This run uses the IHP SG13G2 PDK with a modified .lib file. The gates' delay, capacitance and power values were changed, so the results differ from those of the original IHP SG13G2. The other PDK files (.lef, .gds, wire RC) are unchanged.

`src/rtl/instr_fetch_decode.sv`:
```
// Multi-cycle fetch/decode sequencer for a 16-bit program memory that drives an
// external 8-bit ALU and writes its result back into a four-entry register file.
module instr_fetch_decode #(
  parameter int ADDR_W = 4
) (
  input  logic              clk,
  input  logic              rst,
  input  logic              start,
  input  logic              prog_we,
  input  logic [ADDR_W-1:0] prog_addr,
  input  logic [15:0]       prog_data,
  output logic [7:0]        a,
  output logic [7:0]        b,
  output logic [2:0]        opcode,
  output logic              issue_valid,
  input  logic              wb_valid,
  input  logic [7:0]        wb_data,
  input  logic              wb_carry,
  output logic              carry_flag,
  output logic [ADDR_W-1:0] pc,
  output logic              busy,
  output logic              halted
);

  typedef enum logic [2:0] {
    IDLE,
    FETCH,
    DECODE,
    ISSUE,
    WAIT,
    HALT
  } state_t;

  state_t      state;
  logic [15:0] ir;
  logic [7:0]  regs [4];
  logic [15:0] mem  [2**ADDR_W];

  logic [1:0]  ra, rb, rd_alu, rd_ldi;
  logic [7:0]  imm;

  assign ra     = ir[11:10];
  assign rb     = ir[9:8];
  assign rd_alu = ir[7:6];
  assign rd_ldi = ir[9:8];
  assign imm    = ir[7:0];

  // Program memory has no reset so a loaded program survives rst.
  always_ff @(posedge clk) begin
    if (state == IDLE && prog_we) begin
      mem[prog_addr] <= prog_data;
    end
  end

  always_ff @(posedge clk or negedge rst) begin
    if (!rst) begin
      state       <= IDLE;
      ir          <= '0;
      pc          <= '0;
      a           <= '0;
      b           <= '0;
      opcode      <= '0;
      issue_valid <= 1'b0;
      carry_flag  <= 1'b0;
      busy        <= 1'b0;
      halted      <= 1'b0;
      for (int unsigned i = 0; i < 4; i++) begin
        regs[i] <= '0;
      end
    end else begin
      case (state)
        IDLE: begin
          if (start) begin
            pc    <= '0;
            busy  <= 1'b1;
            state <= FETCH;
          end
        end

        FETCH: begin
          ir    <= mem[pc];
          state <= DECODE;
        end

        DECODE: begin
          if (ir[15:14] == 2'b11) begin
            busy   <= 1'b0;
            halted <= 1'b1;
            state  <= HALT;
          end else if (ir[15]) begin
            regs[rd_ldi] <= imm;
            pc           <= pc + 1'b1;
            state        <= FETCH;
          end else begin
            a           <= regs[ra];
            b           <= regs[rb];
            opcode      <= ir[14:12];
            issue_valid <= 1'b1;
            state       <= ISSUE;
          end
        end

        ISSUE: begin
          issue_valid <= 1'b0;
          state       <= WAIT;
        end

        WAIT: begin
          if (wb_valid) begin
            regs[rd_alu] <= wb_data;
            carry_flag   <= wb_carry;
            pc           <= pc + 1'b1;
            state        <= FETCH;
          end
        end

        HALT: begin
          if (start) begin
            pc     <= '0;
            busy   <= 1'b1;
            halted <= 1'b0;
            state  <= FETCH;
          end
        end

        default: begin
          state <= IDLE;
        end
      endcase
    end
  end

endmodule

```
`config.mk`:
```
export PLATFORM = ihp-sg13g2
export DESIGN_NAME = instr_fetch_decode
export DESIGN_NICKNAME = d
export VERILOG_FILES = /design/src/rtl/instr_fetch_decode.sv
export SDC_FILE = /design/constraint.sdc
export NUM_CORES = 1
export LEC_CHECK = 0
export BUFFER_PORTS_ARGS = -buffer_cell sg13g2_buf_2
export CAP_MARGIN = 0
export CORE_ASPECT_RATIO = 1.25
export CORE_MARGIN = 24
export CORE_UTILIZATION = 60
export DETAILED_ROUTE_END_ITERATION = 8
export LIB_FILES = /design/modified/sg13g2_stdcell_typ_1p20V_25C.lib
export PLACE_DENSITY = 0.85
export SLEW_MARGIN = 20
export SYNTH_ARGS = -nofsm -noshare
export SYNTH_HDL_FRONTEND = slang
export SYNTH_SLANG_ARGS = --single-unit
```
`constraint.sdc`:
```
create_clock -name clk -period 1.4 [get_ports clk]
set_clock_uncertainty 0.1 [all_clocks]
set_input_delay 0.07 -clock clk [delete_from_list [all_inputs] [get_ports clk]]
set_output_delay 0.07 -clock clk [all_outputs]
set_load 0.05 [all_outputs]
```
`ihp-sg13g2_excerpts/config.mk`:
```
# Excerpt of ihp-sg13g2/config.mk
# A value set with ?= is a default, which the design's own settings replace.
export DONT_USE_CELLS += \
sg13g2_lgcp_1 \
sg13g2_sighold \
sg13g2_slgcp_1 \
sg13g2_dfrbp_2
export IO_PLACER_V ?= Metal2
export IO_PLACER_H ?= Metal3
export CORE_MARGIN ?= 17.5
export PLACE_DENSITY ?= 0.65
export MIN_ROUTING_LAYER    ?= Metal2
export MAX_ROUTING_LAYER    ?= Metal5
```
`ihp-sg13g2_excerpts/tech.lef`:
```
# Excerpt of ihp-sg13g2/lef/sg13g2_tech.lef
LAYER Metal1
  TYPE ROUTING ;
  DIRECTION HORIZONTAL ;
  PITCH 0.42 ;
  WIDTH 0.16 ;
END Metal1
LAYER Metal2
  TYPE ROUTING ;
  DIRECTION VERTICAL ;
  PITCH 0.48 ;
  WIDTH 0.20 ;
END Metal2
LAYER Metal3
  TYPE ROUTING ;
  DIRECTION HORIZONTAL ;
  PITCH 0.42 ;
  WIDTH 0.20 ;
END Metal3
LAYER Metal4
  TYPE ROUTING ;
  DIRECTION VERTICAL ;
  PITCH 0.48 ;
  WIDTH 0.20 ;
END Metal4
LAYER Metal5
  TYPE ROUTING ;
  DIRECTION HORIZONTAL ;
  PITCH 0.42 ;
  WIDTH 0.20 ;
END Metal5
# Excerpt of ihp-sg13g2/lef/sg13g2_stdcell.lef
SITE CoreSite
  CLASS CORE ;
  SIZE 0.48 BY 3.78 ;
END CoreSite
```
`ihp-sg13g2_excerpts/setRC.tcl`:
```
# Excerpt of ihp-sg13g2/setRC.tcl
# kohm/um and pF/um, for estimates until the routed wires are extracted.
set_layer_rc -layer Metal2 -resistance 2.53519E-03 -capacitance 1.69121E-04
set_layer_rc -layer Metal3 -resistance 1.54329E-03 -capacitance 1.82832E-04
set_layer_rc -layer Metal4 -resistance 6.31424E-04 -capacitance 1.66454E-04
set_layer_rc -layer Metal5 -resistance 6.84051E-04 -capacitance 8.57431E-05
set_wire_rc -signal -resistance 2.07259E-03 -capacitance 1.73072E-04
set_wire_rc -clock -resistance 2.48603E-03 -capacitance 1.44812E-04
```
`ihp-sg13g2_excerpts/modified/cells.lib`:
```
/* modified .lib: these are not the original PDK's values */
/* Excerpt of the modified library that the flow read. It holds, for a selection of cell families,
   the type with the most total area after synthesis of run 1. It also covers part of the worst
   setup path after synthesis of run 1. Some of that path's arcs have their delay table, with only
   the index points near the path's slews and loads. Of an arc's conditions, only those that set its
   delay on the path are kept. Further tables are examples, with their first few index points only.
   Other cells, attributes and tables are omitted. */
/* /design/modified/sg13g2_stdcell_typ_1p20V_25C.lib (modified) */
library (sg13g2_stdcell_typ_1p20V_25C) {
  delay_model : table_lookup;
  capacitive_load_unit (1,pf);
  leakage_power_unit : "1pW";
  time_unit : "1ns";
  voltage_unit : "1V";
  nom_voltage : 1.2;
  power_lut_template (POWER_7x7ds1) {
    variable_1 : input_transition_time;
    variable_2 : total_output_net_capacitance;
  }
  lu_table_template (TIMING_DELAY_7x7ds1) {
    variable_1 : input_net_transition;
    variable_2 : total_output_net_capacitance;
  }
  power_lut_template (passive_POWER_7x1ds1) {
    variable_1 : input_transition_time;
  }
  cell (sg13g2_a22oi_1) {
    area : 10.8486;
    cell_leakage_power : 190.245;
    pin (Y) {
      direction : "output";
      function : "!((A1*A2)+(B1*B2))";
      timing () {
        related_pin : "A1";
        timing_sense : negative_unate;
        timing_type : combinational;
        cell_rise (TIMING_DELAY_7x7ds1) {
          index_1 ("0.0186, 0.0966");
          index_2 ("0.001, 0.0234");
          values ( \
            "0.0584013, 0.200394", \
            "0.0885902, 0.236364" \
          );
        }
      }
    }
    pin (A1) {
      direction : "input";
      capacitance : 0.00251392;
    }
    pin (A2) {
      direction : "input";
      capacitance : 0.00250751;
    }
    pin (B1) {
      direction : "input";
      capacitance : 0.00246067;
    }
    pin (B2) {
      direction : "input";
      capacitance : 0.00244247;
    }
  }
  cell (sg13g2_and2_1) {
    area : 9.072;
    cell_leakage_power : 173.389;
    pin (X) {
      direction : "output";
      function : "(A*B)";
      timing () {
        related_pin : "A";
        timing_sense : positive_unate;
        timing_type : combinational;
        cell_rise (TIMING_DELAY_7x7ds1) {
          index_1 ("0.0186, 0.0966");
          index_2 ("0.001, 0.0234");
          values ( \
            "0.0729272, 0.14859", \
            "0.108336, 0.18507" \
          );
        }
      }
    }
    pin (A) {
      direction : "input";
      capacitance : 0.00216118;
    }
    pin (B) {
      direction : "input";
      capacitance : 0.0021557;
    }
  }
  cell (sg13g2_buf_1) {
    area : 7.2576;
    cell_leakage_power : 86.0473;
    pin (X) {
      direction : "output";
      function : "A";
      timing () {
        related_pin : "A";
        timing_sense : positive_unate;
        timing_type : combinational;
        cell_rise (TIMING_DELAY_7x7ds1) {
          index_1 ("0.0966, 0.174, 0.3294");
          index_2 ("0.001, 0.0234");
          values ( \
            "0.0854635, 0.153705", \
            "0.106902, 0.175902", \
            "0.136895, 0.208785" \
          );
        }
      }
    }
    pin (A) {
      direction : "input";
      capacitance : 0.0024671;
    }
  }
  cell (sg13g2_buf_2) {
    area : 9.072;
    pin (X) {
      direction : "output";
      function : "A";
      timing () {
        related_pin : "A";
        timing_sense : positive_unate;
        timing_type : combinational;
        cell_rise (TIMING_DELAY_7x7ds1) {
          index_1 ("0.0186, 0.0966, 0.174");
          index_2 ("0.001, 0.0468, 0.078, 0.1296");
          values ( \
            "0.0577503, 0.129988, 0.175066, 0.249176", \
            "0.0963137, 0.169665, 0.214693, 0.288751", \
            "0.121265, 0.196142, 0.241239, 0.315389" \
          );
        }
      }
    }
    pin (A) {
      direction : "input";
      capacitance : 0.00285499;
    }
  }
  cell (sg13g2_dfrbpq_1) {
    area : 48.9888;
    cell_leakage_power : 668.776;
    pin (Q) {
      direction : "output";
      function : "IQ";
      timing () {
        related_pin : "CLK";
        timing_sense : non_unate;
        timing_type : rising_edge;
        cell_rise (TIMING_DELAY_7x7ds1) {
          index_1 ("0.0186, 0.0966");
          index_2 ("0.0234, 0.039, 0.0648, 0.108");
          values ( \
            "0.188323, 0.225141, 0.286231, 0.387841", \
            "0.220747, 0.257664, 0.318449, 0.420127" \
          );
        }
      }
    }
    pin (CLK) {
      direction : "input";
      capacitance : 0.00246502;
      internal_power () {
        rise_power (passive_POWER_7x1ds1) {
          index_1 ("0.0186, 0.0966, 0.174");
          values ( \
            "0.0109363, 0.0105539, 0.01058" \
          );
        }
      }
    }
    pin (D) {
      direction : "input";
      capacitance : 0.00126346;
    }
    pin (RESET_B) {
      direction : "input";
      capacitance : 0.00452713;
    }
    ff (IQ,IQN) {
      clear : "RESET_B'";
      clocked_on : "CLK";
      next_state : "D";
    }
  }
  cell (sg13g2_inv_1) {
    area : 5.4432;
    cell_leakage_power : 78.124;
    pin (Y) {
      direction : "output";
      function : "!(A)";
      timing () {
        related_pin : "A";
        timing_sense : negative_unate;
        timing_type : combinational;
        cell_rise (TIMING_DELAY_7x7ds1) {
          index_1 ("0.0186, 0.0966");
          index_2 ("0.001, 0.0234, 0.039");
          values ( \
            "0.0226212, 0.0933866, 0.140951", \
            "0.0438167, 0.140117, 0.189576" \
          );
        }
      }
    }
    pin (A) {
      direction : "input";
      capacitance : 0.00243733;
    }
  }
  cell (sg13g2_mux2_1) {
    area : 18.144;
    cell_leakage_power : 352.265;
    pin (X) {
      direction : "output";
      function : "(!S*A0)+(S*A1)";
      internal_power () {
        related_pin : "S";
        rise_power (POWER_7x7ds1) {
          index_1 ("0.0186, 0.0966, 0.174");
          index_2 ("0.001, 0.0234");
          values ( \
            "0.0104383, 0.010876", \
            "0.0103332, 0.0107487", \
            "0.0102974, 0.0106314" \
          );
        }
      }
    }
    pin (A0) {
      direction : "input";
      capacitance : 0.00286397;
    }
    pin (A1) {
      direction : "input";
      capacitance : 0.00297115;
    }
    pin (S) {
      direction : "input";
      capacitance : 0.00520182;
    }
  }
  cell (sg13g2_mux4_1) {
    area : 38.1024;
    pin (X) {
      direction : "output";
      function : "(A0*(!S0*!S1))+(A1*(S0*!S1))+(A2*(!S0*S1))+(A3*(S0*S1))";
      timing () {
        related_pin : "S0";
        timing_sense : negative_unate;
        timing_type : combinational;
        when : "(A2 * !A3 * S1)";
        cell_fall (TIMING_DELAY_7x7ds1) {
          index_1 ("0.174, 0.3294, 0.6408");
          index_2 ("0.001, 0.0234");
          values ( \
            "0.155811, 0.20424", \
            "0.178109, 0.226423", \
            "0.211421, 0.259897" \
          );
        }
      }
    }
    pin (A0) {
      direction : "input";
      capacitance : 0.00286587;
    }
    pin (A1) {
      direction : "input";
      capacitance : 0.00284253;
    }
    pin (A2) {
      direction : "input";
      capacitance : 0.00286448;
    }
    pin (A3) {
      direction : "input";
      capacitance : 0.00292809;
    }
    pin (S0) {
      direction : "input";
      capacitance : 0.00849624;
    }
    pin (S1) {
      direction : "input";
      capacitance : 0.00516859;
    }
  }
  cell (sg13g2_nand3_1) {
    area : 9.072;
    cell_leakage_power : 88.0566;
    pin (Y) {
      direction : "output";
      function : "!(A*B*C)";
      timing () {
        related_pin : "A";
        timing_sense : negative_unate;
        timing_type : combinational;
        cell_rise (TIMING_DELAY_7x7ds1) {
          index_1 ("0.0186, 0.0966, 0.174");
          index_2 ("0.001, 0.0234");
          values ( \
            "0.0161397, 0.0563139", \
            "0.0310553, 0.0833918", \
            "0.0384568, 0.104909" \
          );
        }
      }
      internal_power () {
        related_pin : "C";
        rise_power (POWER_7x7ds1) {
          index_1 ("0.0186, 0.0966");
          index_2 ("0.001, 0.0234, 0.039");
          values ( \
            "0.00162986, 0.00163812, 0.00161066", \
            "0.00148273, 0.00156418, 0.00156016" \
          );
        }
      }
    }
    pin (A) {
      direction : "input";
      capacitance : 0.00296616;
    }
    pin (B) {
      direction : "input";
      capacitance : 0.00309977;
    }
    pin (C) {
      direction : "input";
      capacitance : 0.00306855;
    }
  }
  cell (sg13g2_nor2_1) {
    area : 7.2576;
    cell_leakage_power : 72.9727;
    pin (Y) {
      direction : "output";
      function : "!(A+B)";
      timing () {
        related_pin : "B";
        timing_sense : negative_unate;
        timing_type : combinational;
        cell_rise (TIMING_DELAY_7x7ds1) {
          index_1 ("0.0186, 0.0966");
          index_2 ("0.001, 0.0234");
          values ( \
            "0.025165, 0.119198", \
            "0.041406, 0.144263" \
          );
        }
      }
    }
    pin (A) {
      direction : "input";
      capacitance : 0.00261498;
    }
    pin (B) {
      direction : "input";
      capacitance : 0.00251039;
    }
  }
  cell (sg13g2_o21ai_1) {
    area : 9.072;
    cell_leakage_power : 134.238;
    pin (Y) {
      direction : "output";
      function : "!((A1+A2)*B1)";
      timing () {
        related_pin : "A1";
        timing_sense : negative_unate;
        timing_type : combinational;
        cell_fall (TIMING_DELAY_7x7ds1) {
          index_1 ("0.0186, 0.0966");
          index_2 ("0.001, 0.0234");
          values ( \
            "0.0472696, 0.144212", \
            "0.0746764, 0.180086" \
          );
        }
      }
    }
    pin (A1) {
      direction : "input";
      capacitance : 0.00313554;
    }
    pin (A2) {
      direction : "input";
      capacitance : 0.00310676;
    }
    pin (B1) {
      direction : "input";
      capacitance : 0.00298496;
    }
  }
  cell (sg13g2_or2_1) {
    area : 9.072;
    cell_leakage_power : 160.853;
    pin (X) {
      direction : "output";
      function : "(A+B)";
      timing () {
        related_pin : "A";
        timing_sense : positive_unate;
        timing_type : combinational;
        cell_rise (TIMING_DELAY_7x7ds1) {
          index_1 ("0.0186, 0.0966");
          index_2 ("0.001, 0.0234");
          values ( \
            "0.0535484, 0.116224", \
            "0.0888539, 0.152027" \
          );
        }
      }
    }
    pin (A) {
      direction : "input";
      capacitance : 0.00291312;
    }
    pin (B) {
      direction : "input";
      capacitance : 0.0027106;
    }
  }
  cell (sg13g2_tiehi) {
    area : 7.2576;
    cell_leakage_power : 57.4854;
    pin (L_HI) {
      direction : "output";
      function : "1";
    }
  }
}
```
The following results are with the modified .lib, not the original.
Use of the excerpt's cells after synthesis of run 1 --
Cells by type:
- dfrbpq_1 | number 334, area of all instances 16362.3 µm²
- mux2_1 | number 340, area of all instances 6169.0 µm²
- mux4_1 | number 73, area of all instances 2781.5 µm²
- nand3_1 | number 59, area of all instances 535.2 µm²
- buf_1 | number 62, area of all instances 450.0 µm²
- o21ai_1 | number 47, area of all instances 426.4 µm²
- buf_2 | number 36, area of all instances 326.6 µm²
- nor2_1 | number 40, area of all instances 290.3 µm²
- a22oi_1 | number 19, area of all instances 206.1 µm²
- and2_1 | number 9, area of all instances 81.6 µm²
- inv_1 | number 11, area of all instances 59.9 µm²
- or2_1 | number 2, area of all instances 18.1 µm²
- tiehi | number 1, area of all instances 7.3 µm²
- types not in the excerpt (17) | number 115, area of all instances 1262.8 µm²
- total | number 1148, area of all instances 28977.1 µm²

Cell delays on the worst setup path before layout of run 1 --
Ideal clock, no wire load.
Launch: path kind register -> register, clock arrival at the launching flip-flop 0.0000 ns
Arc by arc:
- dfrbpq_1 | pins CLK to Q, edges rise to rise, input slew 0.0000 ns, output load 0.0525 pF, cell delay 0.2494 ns, arrival at the output 0.2494 ns
- buf_1 | pins A to X, edges rise to rise, input slew 0.1868 ns, output load 0.0184 pF, cell delay 0.1632 ns, arrival at the output 0.4126 ns
- buf_2 | pins A to X, edges rise to rise, input slew 0.0891 ns, output load 0.0500 pF, cell delay 0.1705 ns, arrival at the output 0.5831 ns
- buf_2 | pins A to X, edges rise to rise, input slew 0.1143 ns, output load 0.1013 pF, cell delay 0.2542 ns, arrival at the output 0.8373 ns
- mux4_1 | pins S0 to X, edges rise to fall, input slew 0.2207 ns, output load 0.0024 pF, cell delay 0.1656 ns, arrival at the output 1.0029 ns
- nor2_1 | pins B to Y, edges fall to rise, input slew 0.0239 ns, output load 0.0032 pF, cell delay 0.0357 ns, arrival at the output 1.0386 ns
- o21ai_1 | pins A1 to Y, edges rise to fall, input slew 0.0386 ns, output load 0.0013 pF, cell delay 0.0555 ns, arrival at the output 1.0941 ns
End of the path: arrival time 1.0941 ns, data required time 1.1961 ns, setup slack 0.1020 ns

The following results are with the modified .lib, not the original.
==> summary.md, run 1 <==
| Metric | Value |
|---|---|
| Final core utilization | `73.0%` |
| Share of the synthesized area in compound gates (AO/OA/AOI/OAI) | `2.55%` |
| Launch point of the worst reg-to-reg path | `state[2]` |
| Share of synthesized cell area in and, or, nand and nor gates | `5.55%` |
| Startpoint of the lowest-slack hold path | `mem[12][7]` |
| Row Count | `64` |
| Xor/xnor share of the synthesized area | `0%` |
| Number of top-level design ports | `61` |
| Placer Congestion | `0.475` |
| Wire length reported by the detailed router | `53200 um` |
| Highest cell delay on the worst timing path | `0.25 ns` |
| Mux contribution to synthesized area | `30.9%` |
| Run status | `finished, final reports clean` |
| Share of Yosys cell area claimed by the top area cell type | `56.5%` |
| Worst setup slack before clock tree synthesis | `0.0798 ns` |
| Core area | `47500 um^2` |
| Slack of the worst reg-to-reg path | `0.10 ns` |
| Worst Tran Pin Value | `0.411 ns` |
| Remaining number of nets flagged by the antenna check after routing | `0` |
| Worst hold-check path type | `flip-flop to flip-flop` |
| Sequential share of the synthesized area | `56.5%` |
| Clock buffer count from CTS | `51` |
| Destination of the worst register-to-register timing path | `mem[4][4]` |
| Worst Reg2Reg Path Length in Cells | `5` |
| Cell count after synthesis | `1148` |
| Number of post-CTS setup repair buffers | `0` |
| Total cell area at the placement stage | `31700 um^2` |
| Well-tap cell count | `0` |
| Worst-case headroom to the max-slew limit | `83.6%` |
| Crit-path max FO | `7` |
| Fraction of final layout cells with drive strength greater than 1 | `11.7%` |
| Count of max-cap constraint violations | `0` |
| Clock insertion delay at the later pin of the skew report | `0.34 ns` |
| Number of pins with negative max-slew slack in the final report | `0` |
| Clk pwr share | `22.8%` |
| Hold-critical path endpoint | `mem[12][7]` |
| Worst hold slack across all endpoints | `0.137 ns` |
| Die outline height | `294 um` |
| Final Worst Setup Slack | `0.0862 ns` |
| Number of max-fanout violations in the final report | `0` |
| Most frequent standard cell in the layout excluding fill and tap cells | `mux2_1` |
| Post-synthesis sequential element count | `334` |
| Clock-pin slew reported for the worst setup and hold paths after clock tree synthesis | `0.03 ns` |
| Dpl hpwl | `39200 um` |
| VDD IR-drop max | `15.3 mV` |
| Number of placed instances, taps included | `1523` |
| Summed instance area of the synthesized netlist | `29000 um^2` |
| Root cell of the clock tree | `buf_8` |
| Antenna violations before repair | `0` |
| Ordered cell list for the critical path | `buf_4 -> buf_1 -> buf_2` |
| Worst setup path class | `flip-flop to output port` |
| Logic gate share of total power | `25.6%` |
| Static leakage | `1150 nW` |
| Internal portion of total power | `31.4 mW` |
| Setup repair after global routing missed its margin | `false` |
| Hold Path Cell Cnt | `1` |
| Crit path max-delay cell type | `dfrbpq_1` |
| Largest net degree at the start of global routing | `9` |
| Final worst-path cycle share | `93.8%` |
| Gr ovfl total | `0` |
| Switching Share | `20.8%` |
| Net count, final | `1644` |
| Biggest area consumer among synthesized cells | `dfrbpq_1` |
| Mean instance size in the synthesized netlist | `25.2 um^2` |
| Main combinational cell family by area after synthesis | `multiplexers` |
| Tot Pwr | `39.6 mW` |
| Sinks on the clock net | `334` |
| Starting density of the core | `61.0%` |
| Final Setup Violations | `0` |
| Proportion of power drawn by flip-flops and latches | `51.6%` |
| Post-detailed-route DRC marker count | `0` |
| Input/output buffers | `60` |
| Clock period minus final worst setup slack | `1.31 ns` |
| Initial DRT Pass Iterations | `5` |
| Highest Clock Rate | `0.761 GHz` |
| Startpoint type of the worst setup path | `flip-flop` |
| Final design area excluding fillers | `34700 um^2` |
| Net switching power of the design | `8.24 mW` |
| Most used cells in the layout excluding fill and tap cells | `mux2_1, dfrbpq_1, tiehi, buf_1, buf_2` |
| Power per standard cell area | `1140 nW/um^2` |
| Top_reg_cell synth | `dfrbpq_1` |
| TNS Setup | `0 ns` |
| Critical path data required time | `1.23 ns` |
| Via density per instance | `6.41` |
| Number of levels in the clock H-tree | `3` |
| Post-route insts no fill | `1615` |
| Filler cell count | `1773` |
| Clock tree from TritonCTS | `done` |
| Final hold violation count | `0` |
| Global Route Usage Sum | `9.72%` |
| Maximum clock insertion buffer count | `3` |
| Count of routing violations after the opening detailed-route iteration | `582` |
| Die Span X | `245 um` |
| Count of unique library cells instantiated by Yosys | `30` |
| Total number of vias | `10348` |
| Die ar. | `71800 um^2` |
| Critical path endpoint category | `output port` |
| Ys Warns | `1` |
| Wire length of the first global-routing pass | `80200 um` |
| Area contributors post-synth | `dfrbpq_1, mux2_1, mux4_1` |
| Average wire length per cell after detail routing | `32.9 um` |
| Antenna diode instance count | `0` |
| Signal arrival time at the worst endpoint | `1.14 ns` |
| Area growth from synthesis to layout | `19.7%` |
| Number of global-route vias before repair | `10678` |
-- metal layers --
metal	up-vias	track usage, %	wire [um]
Metal5	-	0	65
Metal4	7	0.471	2610
Metal3	349	13.8	21000
Metal2	4795	25.9	29500
Metal1	5197	-	-
-- power groups by stage --
| stage | Combinational [mW] | Clock [mW] | Sequential [mW] |
|---|---|---|---|
| 2_1_floorplan | 7.61 | 0 | 20.3 |
| 3_3_place_gp | 9.71 | 0 | 20.3 |
| 3_5_place_dp | 9.92 | 0 | 20.5 |
| 4_1_cts | 10.1 | 9.05 | 20.4 |
| 5_1_grt | 10.8 | 9.38 | 20.7 |
| 6_report | 10.1 | 9.04 | 20.4 |
-- what timing repair did --
item,CTS,global route
pin swaps,0,0
resized for setup,1,5
setup endpoints to repair,1,17
endpoints found under the hold margin,229,0
hold buffers,34,0
-- flip-flops by register name (all words and copies together), names as in the netlist --
name and count:
a 8, b 8, busy 1, carry_flag 1, halted 1, ir 16
issue_valid 1, mem 256, opcode 3, pc 4, regs 32, state 3
-- kinds of logic (layout without fill, tap and decap cells) --
logic type,after synthesis,in the layout
AOI/OAI and AO/OA,77,77
other,1,256
and+or+nand+nor,189,189
buffers and inverters,134,346
muxes,413,413
DFF,334,334
-- worst max path at each step --
stage | start | end | slack (ns) | cells after the start
2_1_floorplan | pc[0] | ir[10] | 0.10 | 6
3_3_place_gp | state[2] | regs[13] | 0.13 | 8
3_5_place_dp | state[2] | regs[10] | 0.08 | 8
4_1_cts | pc[0] | pc[0] | 0.03 | 3
5_1_grt | pc[0] | pc[0] | 0.001 | 3
6_report | pc[0] | pc[0] | 0.09 | 3
-- Yosys cell counts, types with 2 or more instances --
library cell and n:
o21ai_1 47, dfrbpq_1 334, nand3_1 59, nor2b_1 8, buf_1 62, nand4_1 4, inv_2 2, and2_1 9
nand3b_1 5, buf_2 36, mux4_1 73, mux2_1 340, nand2_1 40, buf_16 2, buf_8 7, a22oi_1 19
nor2_1 40, or2_1 2, inv_1 11, buf_4 14, a21oi_1 10, nand2b_1 11, nor3_1 6
-- cell type report --
class	count	area (um^2)	area share [%]
tie cells	256	1860	5.36
flip-flops and latches	334	16400	47.2
clock buffers	57	2390	6.89
inverters	13	74.4	0.214
repair buffers	275	2680	7.74
multi-input cells	679	11300	32.6
clock inverters	1	7.26	0.0209
-- critical path: cells and delay by family (launching register included) --
kind	cells	cell delay, ns
buffers and inverters	3	0.55
flip-flops	1	0.25
No activity file was read; power rests on OpenSTA's default activity.
==> inputs of run 2 (changes only) <==
BUFFER_PORTS_ARGS = not set   (was -buffer_cell sg13g2_buf_2)
DONT_BUFFER_PORTS = 1   (was not set)
MAX_ROUTING_LAYER = Metal4   (was not set)
PLACE_DENSITY = 0.84   (was 0.85)
The following results are with the modified .lib, not the original.
==> run 2 against run 1 <==
The flow now finishes with violations (fanout limit); combinational power shrank 8%; fmax decreased by 2.3%; setup slack got worse by 0.031 ns; sequential share of layout area rose by 0.84 points; first-iteration DRC count rose by 11%; final area decreased by 1.7%; non-clock buffer count down 81; die area stayed put; critical path type is now flip-flop to flip-flop; largest cell class unchanged; highest routed layer is now Metal4.
==> summary.md, run 2 (synthesis results as in run 1) <==
| Metric | Value |
|---|---|
| Die outline height | `294 um (unchanged)` |
| Count of routing violations after the opening detailed-route iteration | `645 (was 582)` |
| Maximum clock insertion buffer count | `3 (unchanged)` |
| Post-detailed-route DRC marker count | `0 (unchanged)` |
| Worst setup path class | `flip-flop to flip-flop (was flip-flop to output port)` |
| Most prevalent standard cell on the critical path | `nand2_1` |
| Setup repair after global routing missed its margin | `true (was false)` |
| Static leakage | `1180 nW (was 1150 nW)` |
| Starting density of the core | `61.0% (unchanged)` |
| Most used cells in the layout excluding fill and tap cells | `mux2_1, dfrbpq_1, tiehi, buf_1, mux4_1 (was mux2_1, dfrbpq_1, tiehi, buf_1, buf_2)` |
| Proportion of power drawn by flip-flops and latches | `53.3% (was 51.6%)` |
| Power per standard cell area | `1150 nW/um^2 (was 1140 nW/um^2)` |
| Net switching power of the design | `8.14 mW (was 8.24 mW)` |
| Regs by FF count | `mem: 256 flops, regs: 32 flops, ir: 16 flops (unchanged)` |
| Tot Pwr | `39.3 mW (was 39.6 mW)` |
| Worst path bufs/invs | `1 (was 3)` |
| Logic gate share of total power | `23.7% (was 25.6%)` |
| Remaining number of nets flagged by the antenna check after routing | `0 (unchanged)` |
| Hold Path Cell Cnt | `5 (was 1)` |
| Global Route Usage Sum | `12.9% (was 9.72%)` |
| Most frequent standard cell in the layout excluding fill and tap cells | `mux2_1 (unchanged)` |
| Clock tree from TritonCTS | `done (unchanged)` |
| Root cell of the clock tree | `buf_8 (unchanged)` |
| Startpoint type of the worst setup path | `flip-flop (unchanged)` |
| Final Setup Violations | `0 (unchanged)` |
| VDD IR-drop max | `18.6 mV (was 15.3 mV)` |
| Clock insertion delay at the later pin of the skew report | `0.34 ns (about the same)` |
| Critical path endpoint category | `flip-flop (was output port)` |
| Startpoint of the lowest-slack hold path | `wb_valid (was mem[12][7])` |
| Area growth from synthesis to layout | `17.6% (was 19.7%)` |
| Well-tap cell count | `0 (unchanged)` |
| Worst hold-check path type | `primary input to flip-flop (was flip-flop to flip-flop)` |
| Worst setup slack before clock tree synthesis | `0.0474 ns (was 0.0798 ns)` |
| Worst Tran Pin Value | `0.299 ns (was 0.411 ns)` |
| Clock-pin slew reported for the worst setup and hold paths after clock tree synthesis | `0.03 ns (about the same)` |
| Filler cell count | `1810 (was 1773)` |
| Antenna violations before repair | `0 (unchanged)` |
| Clk pwr share | `22.9% (was 22.8%)` |
| Number of top-level design ports | `61 (unchanged)` |
| Final hold violation count | `0 (unchanged)` |
| Launch point of the worst reg-to-reg path | `state[2] (unchanged)` |
| Highest cell delay on the worst timing path | `0.29 ns (was 0.25 ns)` |
| Gr ovfl total | `0 (unchanged)` |
| Worst-case headroom to the max-slew limit | `88.1% (was 83.6%)` |
| Die ar. | `71800 um^2 (unchanged)` |
| Wire length of the first global-routing pass | `77800 um (was 80200 um)` |
| Number of flip-flops under the largest register name | `256 (unchanged)` |
| Largest net degree at the start of global routing | `79 (was 9)` |
| Category of cells accounting for the largest share of critical-path delay | `simple AND/OR/NAND/NOR gates (was buffers and inverters)` |
| Clock buffer count from CTS | `51 (unchanged)` |
| Dpl hpwl | `36700 um (was 39200 um)` |
| Sinks on the clock net | `334 (unchanged)` |
| Final worst-path cycle share | `96.0% (was 93.8%)` |
| Hold-critical path endpoint | `pc[1] (was mem[12][7])` |
| Average wire length per cell after detail routing | `33.7 um (was 32.9 um)` |
| Row Count | `64 (unchanged)` |
| Critical path data required time | `1.54 ns (was 1.23 ns)` |
| Signal arrival time at the worst endpoint | `1.48 ns (was 1.14 ns)` |
| Storage element area | `16400 um^2 (unchanged)` |
| Via density per instance | `6.44 (was 6.41)` |
| Die Span X | `245 um (unchanged)` |
| Total number of vias | `9881 (was 10348)` |
| Fraction of final layout cells with drive strength greater than 1 | `7.43% (was 11.7%)` |
| Slack of the worst reg-to-reg path | `0.06 ns (was 0.10 ns)` |
| Antenna diode instance count | `0 (unchanged)` |
| Area of the multi-input gates | `11300 um^2 (about the same)` |
| Number of global-route vias before repair | `10318 (was 10678)` |
| Crit path max-delay cell type | `nand2_1 (was dfrbpq_1)` |
| Number of max-fanout violations in the final report | `1 (was 0)` |
| Destination of the worst register-to-register timing path | `regs[5] (was mem[4][4])` |
| Count of max-cap constraint violations | `0 (unchanged)` |
| Crit-path max FO | `8 (was 7)` |
| Highest Clock Rate | `0.744 GHz (was 0.761 GHz)` |
| Final Worst Setup Slack | `0.0556 ns (was 0.0862 ns)` |
| Net count, final | `1563 (was 1644)` |
| Number of levels in the clock H-tree | `3 (unchanged)` |
| Internal portion of total power | `31.2 mW (was 31.4 mW)` |
| Input/output buffers | `0 (was 60)` |
| Core area | `47500 um^2 (unchanged)` |
| Number of pins with negative max-slew slack in the final report | `0 (unchanged)` |
| Worst Reg2Reg Path Length in Cells | `6 (was 5)` |
| Wire length reported by the detailed router | `51700 um (was 53200 um)` |
| Initial DRT Pass Iterations | `5 (unchanged)` |
| Ordered cell list for the critical path | `buf_1 -> nor2b_1 -> nand2_1 -> a21oi_1 -> nand2_1 -> mux2_1 (was buf_4 -> buf_1 -> buf_2)` |
| Top register by number of flip-flops | `mem (unchanged)` |
| Worst hold slack across all endpoints | `0.0479 ns (was 0.137 ns)` |
| Placer Congestion | `0.576 (was 0.475)` |
| Switching Share | `20.7% (was 20.8%)` |
| Run status | `finished with violations (was finished, final reports clean)` |
| Violations in the final reports | `fanout limit` |
| Clock period minus final worst setup slack | `1.34 ns (was 1.31 ns)` |
==> run 2: cell types whose count changed in the layout (fill, tap and decap cells not counted), moves of 2 or more <==
cell	delta
nor2_1	+2
buf_2	-82
nor2_2	-2
buf_4	+3
buf_8	+4
buf_1	-8
==> run 2: what timing repair did <==
action                                 in CTS  in global routing
setup endpoints to repair                   0                 31
resized for setup                           0                  6
setup buffers                               0                  0
endpoints found under the hold margin     375                 80
hold buffers                               33                  3
==> run 2: through the flow <==
step	utilization (%)	instances	setup TNS, ns	instance area [um^2]
floorplan	-	1403	0	30800
global placement	64.9	1407	0	30800
detailed placement	64.9	1407	0	30800
CTS	71.0	1498	0	33700
global route	71.8	1534	-0.185	34100
finish	71.8	1534	0	34100
==> run 2: area by class of cell <==
cell class / instances / area share, %
Multi-Input combinational cell: 679 / 33.2
Tie cell: 256 / 5.45
Clock buffer: 57 / 7.01
Inverter: 13 / 0.218
Timing Repair Buffer: 194 / 6.11
Sequential cell: 334 / 48.0
Clock inverter: 1 / 0.0213
==> run 2: worst reg2reg max path, delay by kind of cell (launching register included) <==
kind / cells / stage delay [ns]
AND/OR/NAND/NOR: 3 / 0.49
multiplexers: 1 / 0.12
buffers and inverters: 1 / 0.14
flip-flops: 1 / 0.15
AO/OA/AOI/OAI: 1 / 0.24
==> run 2: worst max path at each step <==
| stage | slack (ns) | end | cells past startpoint | from |
|---|---|---|---|---|
| after floorplan | 0.10 | ir[10] | 6 | pc[0] |
| after global placement | 0.11 | regs[2] | 6 | state[2] |
| after detailed placement | 0.05 | mem[12][8] | 6 | state[1] |
| after CTS | 0.03 | mem[12][8] | 6 | state[1] |
| after global routing | -0.02 | mem[13][14] | 6 | state[1] |
| final | 0.06 | regs[5] | 6 | state[2] |
==> run 2: layer usage <==
metal | vias to the layer above | wire [um] | part of all wire (%) | global-route usage (%)
Metal1 | 5026 | - | - | -
Metal2 | 4610 | 29200 | 56 | 24.8
Metal3 | 245 | 20700 | 40 | 13.3
Metal4 | 0 | 1830 | 3.5 | 0.296
Metal5 | - | 0 | 0 | -
==> run 2: power groups by stage <==
stage                     Combinational, mW  Sequential, mW  Clock (mW)
after floorplan                        7.61            20.3           0
after global placement                 8.77            20.9           0
after detailed placement               8.93            21.1           0
after CTS                              9.20            21.0        9.03
after global routing                   9.92            21.3        9.37
final                                  9.32            21.0        9.02
